**config.mk**
```make
export PLATFORM = asap7
export DESIGN_NAME = biu_mux
export DESIGN_NICKNAME = d
export VERILOG_FILES = /design/src/rtl/biu_pkg.sv /design/src/rtl/biu_decode.sv /design/src/rtl/biu_mux.sv
export SDC_FILE = /design/constraint.sdc
export NUM_CORES = 1
export LEC_CHECK = 0
export BUFFER_PORTS_ARGS = -buffer_cell BUFx2_ASAP7_75t_R
export CAP_MARGIN = 20
export CORE_MARGIN = 1
export CORE_UTILIZATION = 55
export CORNER = TC
export DETAILED_ROUTE_END_ITERATION = 10
export PLACE_DENSITY = 0.84
export REMOVE_ABC_BUFFERS = 1
export SYNTH_ARGS = -nofsm -noshare
export SYNTH_HDL_FRONTEND = slang
export SYNTH_SLANG_ARGS = --single-unit
export TNS_END_PERCENT = 50
```
**constraint.sdc**
```tcl
# times in ps, capacitances in fF
create_clock -name clk -period 680 [get_ports clk]
set_input_delay 136 -clock clk [delete_from_list [all_inputs] [get_ports clk]]
set_output_delay 136 -clock clk [all_outputs]
set_load 10 [all_outputs]
```
**src/rtl/biu_pkg.sv**
```systemverilog
// Shared types and default decode windows for the bus interface unit.
package biu_pkg;

    typedef enum logic [1:0] {
        ST_IDLE = 2'd0,
        ST_BUSY = 2'd1,
        ST_RESP = 2'd2
    } biu_state_e;

    localparam int ERR_CNT_W = 8;

    localparam int DEF_NSLV = 4;
    localparam int DEF_AW   = 32;

    // Slot i occupies the 4 KiB window starting at i*0x1000; slot 0 is in the low bits.
    localparam logic [DEF_NSLV*DEF_AW-1:0] DEF_BASE = {
        32'h0000_3000, 32'h0000_2000, 32'h0000_1000, 32'h0000_0000
    };
    localparam logic [DEF_NSLV*DEF_AW-1:0] DEF_MASK = {DEF_NSLV{32'hFFFF_F000}};

endpackage

```
**src/rtl/biu_decode.sv**
```systemverilog
// Combinational address decoder: per-slot base/mask match, lowest index wins.
module biu_decode
    import biu_pkg::*;
#(
    parameter int                   NSLV = DEF_NSLV,
    parameter int                   AW   = DEF_AW,
    parameter int                   IDXW = (NSLV > 1) ? $clog2(NSLV) : 1,
    parameter logic [NSLV*AW-1:0]   BASE = DEF_BASE,
    parameter logic [NSLV*AW-1:0]   MASK = DEF_MASK
) (
    input  logic [AW-1:0]   addr_i,
    output logic [NSLV-1:0] sel_oh_o,
    output logic [IDXW-1:0] idx_o,
    output logic            hit_o
);

    logic [NSLV-1:0] hit_vec_s;
    logic            first_s;

    // Match every window, then keep only the first hit scanning upward.
    always_comb begin
        hit_vec_s = '0;
        sel_oh_o  = '0;
        idx_o     = '0;
        hit_o     = 1'b0;
        first_s   = 1'b0;
        for (int i = 0; i < NSLV; i++) begin
            hit_vec_s[i] = ((addr_i & MASK[i*AW +: AW]) == BASE[i*AW +: AW]);
        end
        for (int i = 0; i < NSLV; i++) begin
            first_s     = hit_vec_s[i] & ~hit_o;
            sel_oh_o[i] = first_s;
            idx_o       = first_s ? IDXW'(i) : idx_o;
            hit_o       = hit_o | hit_vec_s[i];
        end
    end

endmodule

```
**src/rtl/biu_mux.sv**
```systemverilog
// Bus interface unit routing one master port to NSLV slaves via req/ack.
// Optional bus-stall timeout is enabled by defining BIU_TIMEOUT_EN.
module biu_mux
    import biu_pkg::*;
#(
    parameter int                   NSLV    = DEF_NSLV,
    parameter int                   DW      = 32,
    parameter int                   AW      = DEF_AW,
    parameter logic [NSLV*AW-1:0]   BASE    = DEF_BASE,
    parameter logic [NSLV*AW-1:0]   MASK    = DEF_MASK,
    parameter int                   TIMEOUT = 15
) (
    input  logic                    clk,
    input  logic                    reset,
    input  logic                    m_req,
    input  logic [AW-1:0]           m_addr,
    input  logic [DW-1:0]           m_wdata,
    input  logic [DW/8-1:0]         m_we,
    output logic [DW-1:0]           m_rdata,
    output logic                    m_ack,
    output logic                    m_err,
    output logic [NSLV-1:0]         s_req,
    output logic [AW-1:0]           s_addr,
    output logic [DW-1:0]           s_wdata,
    output logic [NSLV*DW/8-1:0]    s_we,
    input  logic [NSLV*DW-1:0]      s_rdata,
    input  logic [NSLV-1:0]         s_ack,
    output logic [ERR_CNT_W-1:0]    err_cnt,
    output logic [AW-1:0]           err_addr
);

    localparam int BW   = DW / 8;
    localparam int IDXW = (NSLV > 1) ? $clog2(NSLV) : 1;

    if (NSLV < 1 || NSLV > 8) begin : g_bad_nslv
        $error("biu_mux: NSLV must be 1..8");
    end
    if ((DW % 8) != 0) begin : g_bad_dw
        $error("biu_mux: DW must be a multiple of 8");
    end
    if (TIMEOUT < 1 || TIMEOUT > 255) begin : g_bad_timeout
        $error("biu_mux: TIMEOUT must be 1..255");
    end

    biu_state_e             state_q, state_d;
    logic [IDXW-1:0]        idx_q, idx_d;
    logic [NSLV-1:0]        sel_q, sel_d;
    logic [AW-1:0]          addr_q, addr_d;
    logic [DW-1:0]          wdata_q, wdata_d;
    logic [BW-1:0]          we_q, we_d;
    logic [DW-1:0]          rdata_q, rdata_d;
    logic                   err_q, err_d;
    logic [ERR_CNT_W-1:0]   err_cnt_q, err_cnt_d;
    logic [AW-1:0]          err_addr_q, err_addr_d;
`ifdef BIU_TIMEOUT_EN
    localparam logic [7:0]  TO_LIM = TIMEOUT[7:0];
    logic [7:0]             wait_q, wait_d;
`endif

    logic [NSLV-1:0]        dec_sel_s;
    logic [IDXW-1:0]        dec_idx_s;
    logic                   dec_hit_s;

    biu_decode #(
        .NSLV (NSLV),
        .AW   (AW),
        .IDXW (IDXW),
        .BASE (BASE),
        .MASK (MASK)
    ) u_decode (
        .addr_i   (m_addr),
        .sel_oh_o (dec_sel_s),
        .idx_o    (dec_idx_s),
        .hit_o    (dec_hit_s)
    );

    // State and datapath registers; reset aborts any transaction at once.
    always_ff @(posedge clk or negedge reset) begin
        if (!reset) begin
            state_q    <= ST_IDLE;
            idx_q      <= '0;
            sel_q      <= '0;
            addr_q     <= '0;
            wdata_q    <= '0;
            we_q       <= '0;
            rdata_q    <= '0;
            err_q      <= 1'b0;
            err_cnt_q  <= '0;
            err_addr_q <= '0;
`ifdef BIU_TIMEOUT_EN
            wait_q     <= 8'd0;
`endif
        end else begin
            state_q    <= state_d;
            idx_q      <= idx_d;
            sel_q      <= sel_d;
            addr_q     <= addr_d;
            wdata_q    <= wdata_d;
            we_q       <= we_d;
            rdata_q    <= rdata_d;
            err_q      <= err_d;
            err_cnt_q  <= err_cnt_d;
            err_addr_q <= err_addr_d;
`ifdef BIU_TIMEOUT_EN
            wait_q     <= wait_d;
`endif
        end
    end

    // Next-state and latch logic for the IDLE/BUSY/RESP sequence.
    always_comb begin
        state_d    = state_q;
        idx_d      = idx_q;
        sel_d      = sel_q;
        addr_d     = addr_q;
        wdata_d    = wdata_q;
        we_d       = we_q;
        rdata_d    = rdata_q;
        err_d      = err_q;
        err_cnt_d  = err_cnt_q;
        err_addr_d = err_addr_q;
`ifdef BIU_TIMEOUT_EN
        wait_d     = wait_q;
`endif
        case (state_q)
            ST_IDLE: begin
                if (m_req) begin
                    addr_d = m_addr;
                    if (dec_hit_s) begin
                        idx_d   = dec_idx_s;
                        sel_d   = dec_sel_s;
                        wdata_d = m_wdata;
                        we_d    = m_we;
                        err_d   = 1'b0;
`ifdef BIU_TIMEOUT_EN
                        wait_d  = 8'd0;
`endif
                        state_d = ST_BUSY;
                    end else begin
                        sel_d   = '0;
                        err_d   = 1'b1;
                        rdata_d = '0;
                        state_d = ST_RESP;
                    end
                end else begin
                    state_d = ST_IDLE;
                end
            end
            ST_BUSY: begin
                if (s_ack[idx_q]) begin
                    rdata_d = s_rdata[int'(idx_q)*DW +: DW];
                    err_d   = 1'b0;
                    state_d = ST_RESP;
                end else begin
`ifdef BIU_TIMEOUT_EN
                    if (wait_q == TO_LIM) begin
                        rdata_d = '0;
                        err_d   = 1'b1;
                        state_d = ST_RESP;
                    end else begin
                        wait_d  = wait_q + 8'd1;
                        state_d = ST_BUSY;
                    end
`else
                    state_d = ST_BUSY;
`endif
                end
            end
            ST_RESP: begin
                state_d = ST_IDLE;
                if (err_q) begin
                    err_addr_d = addr_q;
                    err_cnt_d  = (err_cnt_q == {ERR_CNT_W{1'b1}}) ? err_cnt_q
                                                                  : err_cnt_q + 8'd1;
                end else begin
                    err_addr_d = err_addr_q;
                end
            end
            default: begin
                state_d = ST_IDLE;
            end
        endcase
    end

    // Outputs derive only from registered state, never from live inputs.
    always_comb begin
        s_req = '0;
        s_we  = '0;
        m_ack = 1'b0;
        m_err = 1'b0;
        case (state_q)
            ST_BUSY: begin
                s_req = sel_q;
                for (int i = 0; i < NSLV; i++) begin
                    s_we[i*BW +: BW] = sel_q[i] ? we_q : '0;
                end
            end
            ST_RESP: begin
                m_ack = 1'b1;
                m_err = err_q;
            end
            default: begin
                s_req = '0;
            end
        endcase
    end

    assign m_rdata  = rdata_q;
    assign s_addr   = addr_q;
    assign s_wdata  = wdata_q;
    assign err_cnt  = err_cnt_q;
    assign err_addr = err_addr_q;

endmodule

```
== Yosys cells after proc, flatten, opt, wreduce, memory -nomap -nowiden ==
Index checks and enable logic that the tools add are counted.

* Mux-type cells: 26
* Eq/ne operators: 9
* Shift-type cells: 1
* $lt $le $gt $ge: 1
* Add/sub/neg operators: 1
* Reduce and logical (&&, ||, !) cells: 9
* Bitwise logic cells: 10

{| class="wikitable"
|+ Operators by type and width
! cell !! number
|-
| 128-bit by 8-bit indexed part select with 32-bit output || 1
|-
| 32-bit 2-to-1 mux || 3
|-
| 32-bit one-hot mux with 2 select lines || 1
|-
| 20-bit by 2-bit == test with 1-bit output, second input constant || 2
|-
| 32-bit zero test || 1
|-
| 4-bit 2-to-1 mux || 6
|-
| 20-bit by 1-bit == test with 1-bit output, second input constant || 1
|-
| 16-bit 2-to-1 mux || 1
|-
| 2-bit 2-to-1 mux || 5
|-
| 3-bit AND reduction || 3
|-
| 8-bit by 1-bit adder with 8-bit output, second input constant || 1
|-
| 8-bit == test, second input constant || 1
|-
| 1-bit 2-to-1 mux || 7
|-
| 2-bit inequality test, second input constant || 3
|-
| 1-bit inverter || 4
|-
| 2-bit one-hot mux with 2 select lines || 1
|-
| 2-bit AND reduction || 2
|-
| 4-bit AND reduction || 1
|-
| 1-bit AND || 3
|-
| 2-bit by 3-bit < comparator with 1-bit output, second input constant || 1
|-
| 1-bit bitwise OR || 3
|-
| 1-bit binary-select mux with 2-bit select || 1
|-
| 2-bit by 1-bit == test with 1-bit output, second input constant || 1
|-
| 2-bit == test, second input constant || 1
|-
| 3 further kinds || 3
|}

* Register bits: 149
* Word-level logic and storage cells: 67
* Output and inout port bits: 158
* Input bits: 203

== Logic depth before layout (Yosys ltp) ==
Gate-level depths: netlist (run 1).

* Depth in word-level cells: 7
* Depth in mapped cells: 8
* Mapped depth without buffers: 5

== Modules after synthesis ==
A second synthesis (run 1) with hierarchy kept.

* Cell total of the unflattened synthesis: 882
* Area total of the unflattened synthesis: 116.771 um^2

{| class="wikitable"
|+ By module, submodules not included
! module !! sequential area each (um^2) !! cells each !! instances !! area an instance (um^2)
|-
| biu_mux || 56.483 || 865 || 1 || 115.007
|-
| biu_decode || 0.000 || 17 || 1 || 1.764
|}

== Worst setup path after synthesis (run 1) ==
No wires, ideal clock.

* Path kind: in2reg
* Start point: in m_addr[21]
* End point: reg rdata_q[22], in the netlist m_rdata[22]
* Path slack: 291.4 ps
* Arrival time: 369.3 ps
* Stages: 6
* Setup time: 19.3 ps
* Data required time: 660.7 ps
* Buffers on the path: 1
* Path through: OR4x1 -> OR5x1 -> AO222x2 -> AOI21x1 -> BUFx6f -> AO21x2

* Longest elaborated chain between the ends: 6
* Elaborated cells between the ends (all ways): 9
* Those cells by class: eq/ne: 4; bitwise: 3; reduce/logical: 2

{| class="wikitable"
|+ Ends and longest elaborated chain
! item !! RTL line !! RTL
|-
| from (decl) || biu_mux.sv:16 || <nowiki>input logic [AW-1:0] m_addr,</nowiki>
|-
| 20-bit by 1-bit == test with 1-bit output or 32-bit zero test (tied branches) || biu_decode.sv:28 || <nowiki>hit_vec_s[i] = ((addr_i & MASK[i*AW +: AW]) == BASE[i*AW +: AW]);</nowiki>
|-
| 1-bit bitwise OR (2 in a row) || biu_decode.sv:34 || <nowiki>hit_o = hit_o | hit_vec_s[i];</nowiki>
|-
| 1-bit bitwise OR * || biu_decode.sv:34 ||
|-
| 2-bit inequality test (no line) * || n/a ||
|-
| 4-bit AND reduction (no line) * || n/a ||
|-
| to (signal assigned) || biu_mux.sv:100 || <nowiki>rdata_q <= rdata_d;</nowiki>
|-
| to (decl) || biu_mux.sv:51 || <nowiki>logic [DW-1:0] rdata_q, rdata_d;</nowiki>
|}

Mark *: on every way between the ends. The rest lies on a longest branch, timed or not.
A chain may end at the register's enable or synchronous reset.

== Final worst setup path (run 1) ==
* Start point: reg idx_q[1]
* End point: reg rdata_q[5], in the netlist m_rdata[5]

* Longest elaborated chain between the ends: 4
* Elaborated cells between the ends (all ways): 7
* Those cells by class: eq/ne: 1; shift: 1; mux: 4; reduce/logical: 1

{| class="wikitable"
|+ Ends and longest elaborated chain
! item !! RTL line !! RTL
|-
| from (decl) || biu_mux.sv:46 || <nowiki>logic [IDXW-1:0] idx_q, idx_d;</nowiki>
|-
| from (signal assigned) || biu_mux.sv:95 || <nowiki>idx_q <= idx_d;</nowiki>
|-
| parallel branches: the longest is 4 deep, another holds 128-bit by 8-bit indexed part select with 32-bit output || n/a ||
|}

Several ways; the timed one is not identified. The select of a mux whose other input is x is not followed.

==> results.py, run 1 <==
metrics = {
    "outcome": {
        "status": "finished, violations left",
        "violations": "slew limit",
    },
    "worst_setup_path": {
        "worstPathMaxFanout": 35,
        "crit_start": "idx_q[1]",
        "cp-start-kind": "register",
        "reg2reg_depth": 6,
        "cp_data_required_time_ps": 743,
        "crit_end": "m_rdata[5]",
        "reg2reg_to": "m_rdata[5]",
        "crit_arrival_ps": 535,
        "reg2reg_from": "idx_q[1]",
        "regToRegSetupSlack_ps": 208,
        "worstSetupPathType": "register to register",
        "cp-end-kind": "register",
    },
    "drt": {
        "wl_m4_um": 479,
        "m2_length_um": 923,
        "m3_length_mm": 1.27,
        "first_pass_iters": 4,
        "viasPerCell": 6.33,
        "routed_wl_mm": 2.87,
        "route.detailed.drc": 0,
        "ant_nets": 0,
        "wire_per_inst_um": 1.88,
        "vias": 9642,
        "drt_iter0_markers": 273,
    },
    "grt": {
        "grt_overflow": 0,
        "globalRoutem2Util": 0.271,
        "grt_max_degree": 130,
        "grt_most_used_layer": "M2",
        "use_m4": 0.0681,
        "grt_util_m3": 0.224,
        "grt_pass1_vias": 8974,
        "grt_pass1_wl_mm": 4.46,
        "grt_usage": 0.123,
    },
    "logic_synthesis": {
        "seq_area_frac_synth": 0.473,
        "ys_seq_elements": 149,
        "avgSynthCellArea_um2": 0.129,
        "syn_inst": 927,
        "synth_area_um2": 119,
        "ys_warn_count": 1,
        "synth_cell_types": 26,
    },
    "sta": {
        "fin_skew_ps": 5.18,
        "period_minus_slack_ps": 472,
        "timing.fmax_ghz": 2.12,
        "worst_pin_slew_ps": 320,
        "finalHoldViolCount": 0,
        "slew_viol_final": 4,
        "period_share": 0.694,
        "rsz0062_at_grt": "no",
        "slew_headroom": -0.000988,
        "setup_viol": 0,
        "fin_ws_ps": 208,
    },
    "worst_hold_path": {
        "hold_class": "register to register",
    },
    "clock_network": {
        "postCtsSetupRepairBufs": 0,
        "htree_levels": 4,
        "cts_buffers": 17,
        "postCtsHoldBufs": 0,
        "cts_tree": "built",
        "cts.clk_slew.worst_paths_ps": 17,
        "clockBufferDepth": 2,
        "cts_resized": 0,
        "cts.sinks": 149,
        "cts_root_buf": "BUFx4",
        "clk_latency_ps": 83,
    },
    "die": {
        "dieWidth_um": 16.7,
        "die_y_um": 16.7,
        "die_area_um2": 280,
        "start_util": 0.557,
        "coreArea_um2": 214,
        "top_level_ports": 361,
        "num_rows": 54,
    },
    "place": {
        "dpl.hpwl_mm": 2.21,
        "gp_congestion": 0.562,
        "dp_slack_ps": 154,
        "place.port_buffers": 360,
    },
    "layout": {
        "drive_gt1_frac": 0.430,
        "syn2layout_area_growth_pct": 32.3,
        "fill_cells": 1213,
        "antenna_cells": 0,
        "layout.nets": 1606,
        "final_util": 0.737,
    },
    "power": {
        "p_leak_nw": 126,
        "max-vdd-ir-drop_v": 0.00312,
        "powerDensity_mw_per_mm2": 5860,
    },
    "flow_run": {
        "cap_viol_max_count": 0,
    },
}
## registers in the layout, indices dropped and copies added (netlist names)
name / cells
err_addr: 32
err_cnt: 8
err_q: 1
idx_q: 2
m_rdata: 32
s_addr: 32
s_wdata: 32
sel_q: 4
state_q: 2
we_q: 4
## synth_stat cells
master       count  area, um^2
AND4x1          32        3.27
AO22x1           1       0.131
AOI221x1         1       0.204
XNOR2x2          3       0.481
AO21x2          29        2.96
INVx1          214        9.36
OA21x2          73        7.45
AND2x2          34        2.97
OAI21x1          2       0.233
OR5x1            3       0.350
AO21x1          37        3.24
AOI21x1          2       0.233
BUFx3            5       0.437
OAI22x1          4       0.583
AO222x2          1       0.175
BUFx2           54        3.94
OR2x2            2       0.175
DFFASRHQNx1    149        56.5
BUFx6f           3       0.437
NAND2x1        138        12.1
OA211x2         64        7.46
NOR2x1          53        4.64
AND3x1           5       0.437
OR4x1            6       0.612
TIEHIx1          1      0.0437
OR3x1           11       0.962
## layer usage
| layer | share of wire | vias to the layer above |
|---|---|---|
| M7 | 0 | - |
| M6 | 0 | 0 |
| M5 | 0.067 | 0 |
| M4 | 0.17 | 188 |
| M3 | 0.44 | 785 |
| M2 | 0.32 | 4962 |
| M1 | - | 3707 |
## per-stage QoR
step	instances	setup TNS [ps]	hold slack, ps	total power [mW]	cell area (um^2)
floorplan	1013	-3910	54.9	0.585	121
global placement	1491	0	56.9	0.676	151
detailed placement	1492	0	57.2	0.680	152
CTS	1524	0	56.7	0.927	158
global route	1524	0	58.2	0.949	158
finish	1524	0	56.6	0.925	158
## cell type report
cell class / count / area (um^2) / share of cell area
inverter: 214 / 9.36 / 0.0593
clock inverter: 13 / 2.42 / 0.0153
tap: 108 / 3.15 / 0.0200
multi-input combinational: 501 / 48.6 / 0.308
tie: 149 / 6.52 / 0.0413
sequential: 149 / 56.5 / 0.358
timing repair buffer: 371 / 27.5 / 0.174
clock buffer: 19 / 3.75 / 0.0237
## worst max-delay path, cell delays in order, from the launching register on
cell,delay (ps)
DFFASRHQNx1,145
INVx1,33
AND3x1,29
AO222x2,77
AOI21x1,83
BUFx10,50
AO21x2,24
## cell families after synthesis
group / count (synthesis) / synth area share
other: 1 / 0.000367
AO/OA/AOI/OAI: 214 / 0.190
buffers and inverters: 276 / 0.119
flip-flops: 149 / 0.473
XOR/XNOR: 3 / 0.00403
AND/OR/NAND/NOR: 284 / 0.214
## cells in the final DEF (no fill, tap or decap), drive strengths merged
master     count
OAI22          4
AO21          66
NAND2        138
DFFASRHQN    149
AND3           5
OR3           11
AOI21          2
AO22           1
OA211         64
NOR2          53
OAI21          2
XNOR2          3
OA21          73
AO222          1
CKINVDC        4
AND4          32
BUF          390
OR5            3
AOI221         1
OR2            2
OR4            6
AND2          34
INV          223
TIEHI        149
## worst min-delay path by stage
stage / to / startpoint / slack (ps) / cells after the start
2_1_floorplan: sel_q[0] / sel_q[0] / 55 / 1
3_3_place_gp: sel_q[1] / sel_q[1] / 57 / 1
3_5_place_dp: sel_q[1] / sel_q[1] / 57 / 1
4_1_cts: sel_q[1] / sel_q[1] / 57 / 1
5_1_grt: sel_q[1] / sel_q[1] / 58 / 1
6_report: sel_q[1] / sel_q[1] / 57 / 1
## power breakdown
part	internal [mW]	total, mW	leakage [nW]	switching [mW]
sequential	0.272	0.295	26.1	0.0224
clock	0.128	0.249	7.65	0.121
combinational	0.114	0.382	92.3	0.267
No activity file was read; power rests on OpenSTA's default activity.
==> run 2, diff against run 1 <==
--- a/config.mk
+++ b/config.mk
@@ -8,10 +8,10 @@
 export BUFFER_PORTS_ARGS = -buffer_cell BUFx2_ASAP7_75t_R
 export CAP_MARGIN = 20
 export CORE_MARGIN = 1
-export CORE_UTILIZATION = 55
+export CORE_UTILIZATION = 46
 export CORNER = TC
 export DETAILED_ROUTE_END_ITERATION = 10
-export PLACE_DENSITY = 0.84
+export PLACE_DENSITY = 0.75
 export REMOVE_ABC_BUFFERS = 1
 export SYNTH_ARGS = -nofsm -noshare
 export SYNTH_HDL_FRONTEND = slang
==> constraint.sdc (replaced) <==
# times in ps, capacitances in fF
create_clock -name clk -period 400 [get_ports clk]
set_input_delay 80 -clock clk [delete_from_list [all_inputs] [get_ports clk]]
set_output_delay 80 -clock clk [all_outputs]
set_load 10 [all_outputs]
==> run 2 against run 1 <==
Against the previous run:
- the run now ends clean
- core utilization fell by 11 points
- non-clock buffer count rose by 8
- cell area rose by 0.82%
- total power rose by 70%
- critical path depth fell by 2
==> results.py, run 2 (synthesized netlist as in run 1, its figures left out) <==
metrics = {
    "outcome": {
        "status": "finished clean",
    },
    "flow_run": {
        "cap_viol_max_count": 0,
    },
    "clock_network": {
        "clk_latency_ps": 85,
        "cts_tree": "built",
        "cts.sinks": 149,
        "cts_buffers": 17,
        "postCtsHoldBufs": 0,
        "htree_levels": 4,
        "cts.clk_slew.worst_paths_ps": 18,
        "postCtsSetupRepairBufs": 0,
        "clockBufferDepth": 2,
        "cts_resized": 0,
        "cts_root_buf": "BUFx4",
    },
    "sta": {
        "fin_skew_ps": 5.98,
        "timing.fmax_ghz": 2.67,
        "setup_tns_ps": 0,
        "period_share": 0.935,
        "setup_viol": 0,
        "slew_viol_final": 0,
        "fin_ws_ps": 25.9,
        "worst_pin_slew_ps": 200,
        "slew_headroom": 0.376,
        "period_minus_slack_ps": 374,
        "rsz0062_at_grt": "no",
        "finalHoldViolCount": 0,
    },
    "grt": {
        "grt_usage": 0.107,
        "grt_pass1_wl_mm": 4.52,
        "grt_pass1_vias": 8891,
        "grt_max_degree": 130,
        "grt_overflow": 0,
    },
    "power": {
        "p_sw_frac": 0.443,
        "max-vdd-ir-drop_v": 0.00773,
        "p_leak_nw": 129,
        "internal-power_uw": 874,
        "power_switching_uw": 697,
        "powerDensity_mw_per_mm2": 9870,
        "clkPwrFrac": 0.269,
        "total_power_mw": 1.57,
        "p_seq_frac": 0.319,
        "p_comb_frac": 0.412,
    },
    "die": {
        "die_y_um": 18.1,
        "dieWidth_um": 18.1,
        "coreArea_um2": 255,
        "top_level_ports": 361,
        "start_util": 0.467,
        "die_area_um2": 328,
        "num_rows": 59,
    },
    "layout": {
        "drive_gt1_frac": 0.437,
        "final_cell_mix": "BUFx2, INVx1, DFFASRHQNx1, TIEHIx1, NAND2x1",
        "syn2layout_area_growth_pct": 33.4,
        "layout_commonest_cell": "BUFx2",
        "antenna_cells": 0,
        "layout.nets": 1614,
    },
    "worst_setup_path": {
        "max_stage_delay_ps": 74,
        "worstPathMaxFanout": 7,
        "cp_slowest_cell": "DFFASRHQNx1",
        "cp-end-kind": "primary output",
        "cp-start-kind": "register",
        "path_cells": "INVx2, OR3x2, NOR2x1, BUFx2",
        "crit_arrival_ps": 294,
        "worstSetupPathType": "register to primary output",
        "cp_data_required_time_ps": 320,
    },
    "place": {
        "dp_slack_ps": 35.9,
        "gp_congestion": 0.557,
        "place.port_buffers": 360,
        "dpl.hpwl_mm": 2.26,
    },
    "drt": {
        "route.detailed.drc": 0,
        "first_pass_iters": 3,
        "wire_per_inst_um": 1.89,
        "ant_nets": 0,
        "routed_wl_mm": 2.91,
        "viasPerCell": 6.22,
        "drt_iter0_markers": 259,
        "vias": 9586,
    },
    "worst_hold_path": {
        "hold_class": "input pin to register",
    },
}
[run 2: cell types whose count changed in the layout (fill, tap and decap cells not counted)]
cell and delta:
OR3x2 +4, BUFx3 +5, INVx6 -1, INVx5 +2, OR3x1 -4, CKINVDCx5p33 -1
BUFx24 +1, CKINVDCx10 +1, BUFx6f +2, CKINVDCx6p67 -1, INVx1 -1, INVx2 +1
[run 2: per-stage QoR]
stage	std cells	instance area (um^2)	util	hold WS (ps)
after floorplan	1013	121	-	54.9
after detailed placement	1510	153	0.599	57.2
after CTS	1542	159	0.623	15.0
after global placement	1510	153	0.599	57.1
final	1542	159	0.623	17.0
after global routing	1542	159	0.623	11.8
[run 2: cell type report]
type	count	area, um^2
fillers	1454	96.3
inverters	214	9.37
clock inverters	13	2.19
clock buffers	19	3.75
tie cells	149	6.52
flip-flops and latches	149	56.5
repair buffers	379	28.7
well taps	118	3.44
multi-input cells	501	48.7
[run 2: routing by layer]
metal,vias up,track usage,routed length [um]
M1,3723,-,-
M6,0,0,0
M7,-,0,0
M3,681,0.193,1250
M5,0,0.0375,160
M2,5016,0.234,988
M4,166,0.0714,511
[run 2: worst max-delay path: cells and delay by family (launching register included)]
kind / cells / cell delay (ps)
buffers and inverters: 2 / 64
DFF: 1 / 74
and+or+nand+nor: 2 / 67
[run 2: power by group through the flow]
stage	sequential, mW	clock, mW	combinational [mW]
CTS	0.501	0.428	0.650
floorplan	0.510	0	0.485
detailed placement	0.511	0	0.647
global placement	0.509	0	0.645
global route	0.505	0.442	0.669
finish	0.501	0.423	0.648
[run 2: final timing paths]
check | startpoint | end | slack, ps | cells after the start
hold reg to reg | sel_q[0] | sel_q[0] | 56 | 1
hold / removal | m_wdata[22] | s_wdata[22] | 17 | 2
min in group asynchronous | reset | err_addr[2] | 18 | 1
setup / recovery | state_q[1] | s_we[10] | 26 | 4
max in group asynchronous | reset | m_rdata[20] | 252 | 2
setup reg to reg | idx_q[0] | m_rdata[14] | 71 | 5
==> run 3, diff against run 2 <==
--- a/config.mk
+++ b/config.mk
@@ -8,11 +8,10 @@
 export BUFFER_PORTS_ARGS = -buffer_cell BUFx2_ASAP7_75t_R
 export CAP_MARGIN = 20
 export CORE_MARGIN = 1
-export CORE_UTILIZATION = 46
+export CORE_UTILIZATION = 25
 export CORNER = TC
 export DETAILED_ROUTE_END_ITERATION = 10
-export PLACE_DENSITY = 0.75
-export REMOVE_ABC_BUFFERS = 1
+export PLACE_DENSITY = 0.45
 export SYNTH_ARGS = -nofsm -noshare
 export SYNTH_HDL_FRONTEND = slang
 export SYNTH_SLANG_ARGS = --single-unit
==> run 3 against run 2 <==
Against the previous run:
- routed wire length is 22% higher
- critical path depth is 1 higher
- final cell count is 2.9% higher
- clock skew is 0.43 ps higher
- largest cell class unchanged
==> results.py, run 3 (synthesized netlist as in run 1, its figures left out) <==
metrics = {
    "power": {
        "powerDensity_mw_per_mm2": 10500,
        "total_power_mw": 1.70,
        "p_leak_nw": 132,
        "max-vdd-ir-drop_v": 0.00653,
    },
    "drt": {
        "drt_iter0_markers": 193,
        "wl_m4_um": 436,
        "routed_wl_mm": 3.54,
        "first_pass_iters": 4,
        "m2_length_mm": 1.45,
        "m3_length_mm": 1.46,
        "wire_per_inst_um": 2.23,
        "vias": 9726,
        "route.detailed.drc": 0,
        "ant_nets": 0,
        "viasPerCell": 6.13,
    },
    "place": {
        "place.port_buffers": 360,
        "dp_cells": 1553,
        "gp_congestion": 0.561,
        "dpl.hpwl_mm": 2.72,
        "placed_area_um2": 154,
        "dp_slack_ps": 22.4,
    },
    "clock_network": {
        "clockBufferDepth": 2,
        "postCtsHoldBufs": 0,
        "clk_latency_ps": 80,
        "cts_buffers": 17,
        "cts.clk_slew.worst_paths_ps": 12,
        "cts_root_buf": "BUFx8",
        "htree_levels": 4,
        "cts.sinks": 149,
        "cts_tree": "built",
    },
    "sta": {
        "finalHoldViolCount": 0,
        "period_minus_slack_ps": 369,
        "rsz0062_at_grt": "no",
        "slew_viol_final": 0,
        "fin_ws_ps": 31.4,
        "worst_pin_slew_ps": 174,
        "timing.fmax_ghz": 2.71,
        "period_share": 0.921,
        "slew_headroom": 0.455,
        "setup_tns_ps": 0,
        "hold_ws_ps": 22.8,
        "setup_viol": 0,
        "fin_skew_ps": 6.41,
    },
    "worst_setup_path": {
        "worstPathMaxFanout": 7,
        "regToRegSetupSlack_ps": 66,
        "path_depth": 5,
        "crit_end": "s_we[4]",
        "crit_arrival_ps": 289,
        "cp_slowest_cell": "DFFASRHQNx1",
        "crit_buf_inv": 3,
        "crit_start": "state_q[1]",
        "worstSetupPathType": "register to primary output",
        "reg2reg_from": "idx_q[0]",
        "cp-start-kind": "register",
        "reg2reg_to": "m_rdata[26]",
        "cp-end-kind": "primary output",
        "reg2reg_depth": 6,
        "cp_data_required_time_ps": 320,
        "cp_top_family": "buffers and inverters",
        "path_cells": "BUFx3, INVx2, OR3x1, NOR2x1, BUFx2",
        "max_stage_delay_ps": 54,
    },
    "die": {
        "die_y_um": 23.8,
        "coreArea_um2": 471,
        "start_util": 0.253,
        "num_rows": 80,
        "die_area_um2": 569,
        "top_level_ports": 361,
        "dieWidth_um": 23.8,
    },
    "layout": {
        "syn2layout_area_growth_pct": 35.4,
        "antenna_cells": 0,
        "final_util": 0.343,
        "layout.nets": 1617,
        "fin_area_um2": 162,
        "layout_commonest_cell": "BUFx2",
        "drive_gt1_frac": 0.436,
        "final_cell_mix": "BUFx2, INVx1, DFFASRHQNx1, TIEHIx1, NAND2x1",
        "fin_cells": 1586,
        "fill_cells": 2451,
    },
    "outcome": {
        "status": "finished clean",
    },
    "grt": {
        "grt_usage": 0.0748,
        "grt_util_m3": 0.129,
        "grt_max_degree": 77,
        "grt_most_used_layer": "M2",
        "grt_pass1_vias": 8990,
        "grt_overflow": 0,
        "grt_pass1_wl_mm": 5.19,
        "use_m4": 0.0434,
        "globalRoutem2Util": 0.171,
    },
    "worst_hold_path": {
        "hold_class": "input pin to register",
    },
    "flow_run": {
        "cap_viol_max_count": 0,
    },
}
run 3: final cells by class:
class | count | area, um^2 | area share
sequential | 149 | 56.5 | 0.349
multi-input combinational | 501 | 48.7 | 0.301
timing repair buffer | 382 | 28.8 | 0.178
inverter | 214 | 9.37 | 0.0580
clock buffer | 26 | 6.63 | 0.0410
tie | 149 | 6.52 | 0.0403
tap | 160 | 4.67 | 0.0289
clock inverter | 5 | 0.452 | 0.00280
run 3: what timing repair did:
item                                    CTS  global route
setup buffers                             0             2
endpoints found under the setup margin   20            10
resized for setup                         3             0
cloned                                    0             0
pin swaps                                 0             0
run 3: layer usage:
metal,vias to the layer above,part of all wire
M1,3728,-
M2,5221,0.41
M3,614,0.41
M4,163,0.12
M5,0,0.053
M6,0,0
M7,-,0
run 3: worst min path at each step:
stage	depth (start not counted)	from	end	slack [ps]
after floorplan	1	sel_q[0]	sel_q[0]	55
after global placement	1	sel_q[2]	sel_q[2]	56
after detailed placement	1	sel_q[2]	sel_q[2]	57
after CTS	2	m_wdata[15]	s_wdata[15]	17
after global routing	2	m_we[2]	we_q[2]	16
final	2	m_wdata[26]	s_wdata[26]	23
run 3: power breakdown:
part / internal, mW / total (mW) / switching [mW]
combinational: 0.196 / 0.653 / 0.458
clock: 0.349 / 0.547 / 0.198
sequential: 0.465 / 0.502 / 0.0371
run 3: worst reg2reg max path, stage delays in order (launching register included):
cell and delay [ps]:
DFFASRHQNx1 86, AND2x2 39, AO21x1 35, AO222x2 56
AOI21x1 17, BUFx6f 30, AO21x2 50
